**config.mk**
```make
export PLATFORM = ihp-sg13g2
export DESIGN_NAME = clk_delay_measure
export DESIGN_NICKNAME = d
export VERILOG_FILES = /design/src/rtl/clk_delay_measure_pkg.sv /design/src/rtl/sync_rise_detect.sv /design/src/rtl/clk_delay_measure.sv
export SDC_FILE = /design/constraint.sdc
export NUM_CORES = 1
export LEC_CHECK = 0
export BUFFER_PORTS_ARGS = -buffer_cell sg13g2_buf_4
export CAP_MARGIN = 20
export CELL_PAD_IN_SITES_DETAIL_PLACEMENT = 2
export CELL_PAD_IN_SITES_GLOBAL_PLACEMENT = 2
export CORE_AREA = 20 20 176 179
export CTS_CLUSTER_SIZE = 4
export DETAILED_ROUTE_END_ITERATION = 7
export DIE_AREA = 0 0 196 199
export PLACE_DENSITY_LB_ADDON = 0.15
export SLEW_MARGIN = 10
export SYNTH_ARGS = -nofsm -noshare
export SYNTH_HDL_FRONTEND = slang
export SYNTH_SLANG_ARGS = --single-unit
```
**constraint.sdc**
```tcl
create_clock -name fast_clk -period 4.59 [get_ports fast_clk]
set_clock_uncertainty 0.15 [all_clocks]
set_input_delay 0.6885 -clock fast_clk [delete_from_list [all_inputs] [get_ports fast_clk]]
set_output_delay 0.6885 -clock fast_clk [all_outputs]
set_load 0.01 [all_outputs]
```
**src/rtl/clk_delay_measure_pkg.sv**
```systemverilog
// ----------------------------------------------------------------------------
// clk_delay_measure_pkg
//   Shared types and defaults for the clk_delay_measure block.
//   - meas_state_t : two-state measurement FSM encoding
//   - DEFAULT_*    : default parameter values used by the top level
// Ports: none (package).
// ----------------------------------------------------------------------------
package clk_delay_measure_pkg;

  typedef enum logic {
    IDLE    = 1'b0,
    MEASURE = 1'b1
  } meas_state_t;

  localparam int DEFAULT_CNT_W       = 32;
  localparam int DEFAULT_SYNC_STAGES = 2;
  localparam int DEFAULT_TIMEOUT     = 1023;

endpackage : clk_delay_measure_pkg

```
**src/rtl/sync_rise_detect.sv**
```systemverilog
// ----------------------------------------------------------------------------
// sync_rise_detect
//   Brings one asynchronous level into the i_clk domain through a
//   SYNC_STAGES-deep flop chain, then flags its rising edge for one cycle.
//   Both measurement inputs use an identical instance, so the synchronizer
//   latency is the same on both paths and cancels out of the measured delay.
// Parameters:
//   SYNC_STAGES  number of synchronizer flops (>= 2)
// Ports:
//   i_clk    in   sampling clock
//   i_rst    in   asynchronous, active-high reset
//   i_async  in   level asynchronous to i_clk
//   o_rise   out  one-cycle pulse on a synchronized 0->1 transition
// ----------------------------------------------------------------------------
module sync_rise_detect #(
  parameter int SYNC_STAGES = 2
) (
  input  logic i_clk,
  input  logic i_rst,
  input  logic i_async,
  output logic o_rise
);

  logic [SYNC_STAGES-1:0] r_sync;
  logic                   r_sync_d;

  // NOTE: sequential state is always written with non-blocking (<=)
  // assignments so every flop samples the pre-edge value of its neighbour;
  // blocking assignments here would collapse the chain into one flop.
  always_ff @(posedge i_clk or posedge i_rst) begin
    if (i_rst) begin
      r_sync   <= '0;
      r_sync_d <= 1'b0;
    end else begin
      r_sync   <= {r_sync[SYNC_STAGES-2:0], i_async};
      r_sync_d <= r_sync[SYNC_STAGES-1];
    end
  end

  // Edge detect compares the synchronized level with its one-cycle-old copy.
  assign o_rise = r_sync[SYNC_STAGES-1] & ~r_sync_d;

endmodule : sync_rise_detect

```
**src/rtl/clk_delay_measure.sv**
```systemverilog
// ----------------------------------------------------------------------------
// clk_delay_measure
//   Measures, in fast_clk cycles, how far the rising edge of delayed_clk lags
//   the rising edge of slow_clk. Both inputs are synchronized into the
//   fast_clk domain; the lag between the two synchronized rise pulses is
//   counted by a two-state FSM (IDLE / MEASURE).
//
// Optional build macro:
//   CLK_DELAY_MEASURE_MINMAX_EN  adds delay_min / delay_max trackers that
//                                follow every reported measurement.
//
// Parameters:
//   CNT_W        width of the counter and delay_count
//   SYNC_STAGES  flops per input synchronizer (>= 2)
//   TIMEOUT      count at which a missing delayed edge is declared (< 2**CNT_W)
// Ports:
//   fast_clk     in   measurement clock, all state on its rising edge
//   reset        in   asynchronous, active-high
//   slow_clk     in   reference clock (async)
//   delayed_clk  in   delayed copy of slow_clk (async)
//   delay_count  out  last measured delay, held until the next measurement
//   delay_valid  out  1-cycle pulse, delay_count updated
//   timeout      out  1-cycle pulse, no delayed edge within TIMEOUT counts
//   overrun      out  1-cycle pulse, new slow edge before the delayed edge
//   busy         out  high while a measurement is in progress
//   delay_min    out  smallest reported delay   (MINMAX build only)
//   delay_max    out  largest reported delay    (MINMAX build only)
// ----------------------------------------------------------------------------
module clk_delay_measure
  import clk_delay_measure_pkg::*;
#(
  parameter int CNT_W       = DEFAULT_CNT_W,
  parameter int SYNC_STAGES = DEFAULT_SYNC_STAGES,
  parameter int TIMEOUT     = DEFAULT_TIMEOUT
) (
  input  logic             fast_clk,
  input  logic             reset,
  input  logic             slow_clk,
  input  logic             delayed_clk,
  output logic [CNT_W-1:0] delay_count,
  output logic             delay_valid,
  output logic             timeout,
  output logic             overrun,
  output logic             busy
`ifdef CLK_DELAY_MEASURE_MINMAX_EN
  ,
  output logic [CNT_W-1:0] delay_min,
  output logic [CNT_W-1:0] delay_max
`endif
);

  localparam logic [CNT_W-1:0] TIMEOUT_CNT = CNT_W'(TIMEOUT);
  localparam logic [CNT_W-1:0] CNT_ONE     = CNT_W'(1);

  // --------------------------------------------------------------------------
  // Input synchronizers + rise detection
  // --------------------------------------------------------------------------
  logic w_slow_rise;
  logic w_delayed_rise;

  sync_rise_detect #(.SYNC_STAGES(SYNC_STAGES)) u_sync_slow (
    .i_clk   (fast_clk),
    .i_rst   (reset),
    .i_async (slow_clk),
    .o_rise  (w_slow_rise)
  );

  sync_rise_detect #(.SYNC_STAGES(SYNC_STAGES)) u_sync_delayed (
    .i_clk   (fast_clk),
    .i_rst   (reset),
    .i_async (delayed_clk),
    .o_rise  (w_delayed_rise)
  );

  // --------------------------------------------------------------------------
  // FSM state register
  // --------------------------------------------------------------------------
  meas_state_t r_state;
  meas_state_t w_state_next;

  always_ff @(posedge fast_clk or posedge reset) begin
    if (reset) r_state <= IDLE;
    else       r_state <= w_state_next;
  end

  // --------------------------------------------------------------------------
  // Next-state logic
  // --------------------------------------------------------------------------
  logic [CNT_W-1:0] r_cnt;

  // NOTE: every signal assigned in an always_comb gets a default on the first
  // line; any path that leaves one unassigned would otherwise infer a latch.
  always_comb begin
    w_state_next = r_state;
    case (r_state)
      IDLE: begin
        // Coincident edges are a zero-delay result and need no measurement.
        if (w_slow_rise && !w_delayed_rise) w_state_next = MEASURE;
      end
      MEASURE: begin
        if (w_delayed_rise)            w_state_next = w_slow_rise ? MEASURE : IDLE;
        else if (w_slow_rise)          w_state_next = MEASURE;
        else if (r_cnt == TIMEOUT_CNT) w_state_next = IDLE;
      end
      default: w_state_next = IDLE;
    endcase
  end

  // --------------------------------------------------------------------------
  // Output / datapath decode (values registered below)
  // --------------------------------------------------------------------------
  logic [CNT_W-1:0] r_delay_count;
  logic [CNT_W-1:0] w_cnt_next;
  logic [CNT_W-1:0] w_delay_count_next;
  logic             w_valid_next;
  logic             w_timeout_next;
  logic             w_overrun_next;

  always_comb begin
    w_cnt_next         = r_cnt;
    w_delay_count_next = r_delay_count;
    w_valid_next       = 1'b0;
    w_timeout_next     = 1'b0;
    w_overrun_next     = 1'b0;
    case (r_state)
      IDLE: begin
        if (w_slow_rise && w_delayed_rise) begin
          w_delay_count_next = '0;
          w_valid_next       = 1'b1;
        end else if (w_slow_rise) begin
          // The cycle after the slow edge is count 1, so a delayed edge seen
          // N cycles after the slow edge reports exactly N.
          w_cnt_next = CNT_ONE;
        end
      end
      MEASURE: begin
        if (w_delayed_rise) begin
          w_delay_count_next = r_cnt;
          w_valid_next       = 1'b1;
          // A slow edge in the same cycle opens the next measurement at once.
          if (w_slow_rise) w_cnt_next = CNT_ONE;
        end else if (w_slow_rise) begin
          w_overrun_next = 1'b1;
          w_cnt_next     = CNT_ONE;
        end else if (r_cnt == TIMEOUT_CNT) begin
          w_timeout_next = 1'b1;
        end else begin
          // Bounded by TIMEOUT above, so this never wraps.
          w_cnt_next = r_cnt + CNT_ONE;
        end
      end
      default: ;
    endcase
  end

  // --------------------------------------------------------------------------
  // Registered outputs and counter
  // --------------------------------------------------------------------------
  logic r_delay_valid;
  logic r_timeout;
  logic r_overrun;
  logic r_busy;

  always_ff @(posedge fast_clk or posedge reset) begin
    if (reset) begin
      r_cnt         <= '0;
      r_delay_count <= '0;
      r_delay_valid <= 1'b0;
      r_timeout     <= 1'b0;
      r_overrun     <= 1'b0;
      r_busy        <= 1'b0;
    end else begin
      r_cnt         <= w_cnt_next;
      r_delay_count <= w_delay_count_next;
      r_delay_valid <= w_valid_next;
      r_timeout     <= w_timeout_next;
      r_overrun     <= w_overrun_next;
      // Registered from the next state so busy tracks r_state exactly.
      r_busy        <= (w_state_next == MEASURE);
    end
  end

  assign delay_count = r_delay_count;
  assign delay_valid = r_delay_valid;
  assign timeout     = r_timeout;
  assign overrun     = r_overrun;
  assign busy        = r_busy;

`ifdef CLK_DELAY_MEASURE_MINMAX_EN
  // --------------------------------------------------------------------------
  // Min / max trackers: updated on the same edge that loads delay_count, so
  // they already include the value flagged by delay_valid.
  // --------------------------------------------------------------------------
  logic [CNT_W-1:0] r_min;
  logic [CNT_W-1:0] r_max;

  always_ff @(posedge fast_clk or posedge reset) begin
    if (reset) begin
      r_min <= '1;
      r_max <= '0;
    end else if (w_valid_next) begin
      if (w_delay_count_next < r_min) r_min <= w_delay_count_next;
      if (w_delay_count_next > r_max) r_max <= w_delay_count_next;
    end
  end

  assign delay_min = r_min;
  assign delay_max = r_max;
`endif

endmodule : clk_delay_measure

```
==> results by group <==
Worst hold path
  – Hold WC Path Type: reg -> reg

Routing
  – Total Wirelength: 13040 um
  – Vias: 2564
  – DRT antenna net count: 0
  – Initial DRT Pass Iterations: 4
  – DRC viols: 0
  – Initial DRC Count: 96
  – Via/cell ratio: ~6.3
  – Wirelength per Cell: about 32 um

Clocking
  – Post_cts resized: 0
  – CTS root buf: buf_8
  – H-Tree Depth: 4
  – CTS tree: built
  – Clock-pin slew on the worst setup and hold paths: about 30 ps
  – Later-pin clock latency in the skew report: 300 ps
  – Clock Path Buffers: 2
  – CTS buffer count: 17
  – Hold_buf cts: 0
  – Setup Fix Bufs, Post-CTS: 0
  – # clock sinks: 74

Place
  – Gpl congestion: just under 0.5
  – Post-DP HPWL: between 10000 and 15000 um
  – # port buffers: 39

Global route
  – Largest net degree at the start of global routing: 17
  – Initial antenna violation count: 0
  – First-pass GRT wire length: 20470 um
  – Grt ovf: 0
  – Vias in the first global route: ~2900
  – GRT Overall Usage: ~4.8%

Yosys
  – Yosys top cell by area: dfrbpq_1
  – Cell variety after synth: 26
  – Area share of and/or/nand/nor cells after synthesis: roughly 17%
  – Post-synth top area share: between 60% and 70%
  – Most frequent cell after synthesis: dfrbpq_1
  – Synth Net Count: about 340
  – Mean Syn Cell Area: 18.06 um^2
  – Sequential area share after synthesis: 60.49%
  – Post-synthesis mux area share: between 2 and 3%
  – Synth area leaders: dfrbpq_1 60%, a22oi_1 6.3%, inv_1 4.8%
  – Post-synthesis instance area: around 0.006 mm^2
  – Synthesized instance count: 332
  – Compound-Gate Fraction of Synth Area: 10.45%
  – Yosys Warn Count: 1
  – Synthesized flop and latch total: 74
  – Largest family of logic cells by synthesized area: simple AND/OR/NAND/NOR gates
  – Synth Flop Type: dfrbpq_1
  – Xor and xnor area share after synthesis: 2.422%
  – Most frequent cells after synthesis: 74 x dfrbpq_1, 53 x inv_1, 35 x a22oi_1

Timing
  – Tmin final: ~1800 ps
  – Part of the cycle the worst path needs: around two fifths
  – Worst slew margin: 76.60%
  – Max Clock Freq: between 500 and 600 MHz
  – Final hold slack: 42.31 ps
  – RSZ-0062 raised after global routing: no
  – Hold Fails Final Rpt: 0
  – Max-fanout violation count: 1
  – Final TNS setup: 0 ps
  – Worst-margin pin slew: about 590 ps
  – Final Setup Violations: 0
  – Max-slew violation count: 0

Finish
  – P&R area growth vs syn: 24.06%
  – Share of layout cells above drive strength 1: between 10% and 20%
  – Post-layout util: 30.86%
  – Filler instances: ~1700
  – Nets@finish: roughly 410
  – ANT cells: 0
  – Area of the multi-input gates: 0.001980 mm^2
  – Reg area: 0.003625 mm^2

Power and ir drop
  – Tot Pwr: ~1700 uW
  – LEAKAGE: about 1.1 uW
  – Largest vdd supply drop: between 3 and 4 mV
  – Power Dens Cells: 234.7 mW/mm^2

Die
  – TAP cells: 0
  – Die height: a little under 200 um
  – Initial Util: 24.87%
  – IO Pins: 40
  – Core area: ~0.024 mm^2
  – FP Rows: 41
  – Die area: ~0.04 mm^2
  – Die X: ~200 um

Run status
  – Violated checks: fanout limit
  – Outcome: complete, but fails checks

Setup path
  – Slowest stage cell on the critical path: nor4_1
  – CP Cell Sequence: nor4_1 > nand4_1 > nor4_1 > nor2_1 > mux2_1
  – Crit path kind: reg -> reg
  – CP Buf/Inv Count: 0
  – CP delay by family, top: simple AND/OR/NAND/NOR gates
  – CP dominant cell by count: nor4_1
  – CP Launch Type: flop
  – Data arrival, critical path: around 1900 ps
  – CP Capture Type: flop
  – CP Data Required Time: approximately 4600 ps
  – Crit Path Max Fanout: 6
  – Slowest stage delay, CP: approximately 520 ps

Flow run
  – Total of max-cap violations: 0
[final timing paths]
kind	startpoint	to	slack, ps	depth (start not counted)
setup / recovery	r_cnt[18]$_DFFE_PP0P_	r_cnt[1]$_DFFE_PP0P_	2750	5
max in group asynchronous	reset	u_sync_delayed.r_sync_d$_DFF_PP0_	2980	5
setup reg to reg	r_cnt[18]$_DFFE_PP0P_	r_cnt[1]$_DFFE_PP0P_	2750	5
min in group asynchronous	reset	r_cnt[26]$_DFFE_PP0P_	550	2
hold reg to reg	u_sync_delayed.r_sync[0]$_DFF_PP0_	u_sync_delayed.r_sync[1]$_DFF_PP0_	40	0
hold / removal	u_sync_delayed.r_sync[0]$_DFF_PP0_	u_sync_delayed.r_sync[1]$_DFF_PP0_	40	0
[cells by family after synthesis]
group | after synthesis
multiplexers | 9
flip-flops | 74
AND/OR/NAND/NOR | 111
AO/OA/AOI/OAI | 61
XOR/XNOR | 10
buffers and inverters | 67
[power by group]
group          internal, uW  total (uW)  switching [uW]
Combinational          31.6        76.6            44.9
Clock                   525         744             218
Sequential              909         925            15.9
Total                  1470        1750             279
[per-layer routing]
metal,up-vias,share of wire (%),wire length (um),GRT usage [%]
Metal2,1201,53,6874,11.18
Metal4,0,0.52,68,0
Metal1,1357,-,-,-
Metal5,-,0,0,0
Metal3,6,47,6098,8.319
[worst reg2reg max path: stages (launching register included)]
cell      delay, ps
dfrbpq_1        220
nor4_1          220
nand4_1         270
nor4_1          520
nor2_1          170
mux2_1          160
[flip-flops by register name, indices dropped and copies added, names as in the netlist]
| register | flops |
|---|---|
| delay_count | 32 |
| delay_valid | 1 |
| u_sync_slow.r_sync | 2 |
| u_sync_delayed.r_sync | 2 |
| timeout | 1 |
| u_sync_slow.r_sync_d | 1 |
| overrun | 1 |
| u_sync_delayed.r_sync_d | 1 |
| busy | 1 |
| r_cnt | 32 |
[placed cells by master (no fill, tap or decap), types with 2 or more instances in the layout]
master	netlist	layout
buf_4	0	39
and2_1	7	7
xor2_1	8	8
and3_1	3	3
nand3b_1	2	2
nand4_1	11	11
a221oi_1	2	2
nor4_1	7	7
nor2b_1	2	2
a21oi_1	6	6
nor3_1	9	9
nand2_1	10	10
nor4_2	3	3
xnor2_1	2	2
dfrbpq_1	74	74
o21ai_1	18	18
buf_1	14	27
a22oi_1	35	35
nand3_1	16	16
mux2_1	9	9
nor2_1	31	31
inv_1	53	59
or3_1	3	3
buf_16	0	16
nand2b_1	4	4
[layout make-up]
type                            count  share of cell area (%)
Sequential cell                    74                   48.74
Multi-Input combinational cell    191                   26.62
Timing Repair Buffer               66                   10.25
Clock buffer                       17                   10.08
Inverter                           53                   3.879
Clock inverter                      6                  0.4391
[through the flow]
step,setup WS [ps],cells,instance area (um^2)
floorplan,2256,332,5995
global placement,2673,384,6655
detailed placement,2619,384,6655
CTS,2718,407,7437
global route,2523,407,7437
finish,2745,407,7437
No activity file was read; power rests on OpenSTA's default activity.
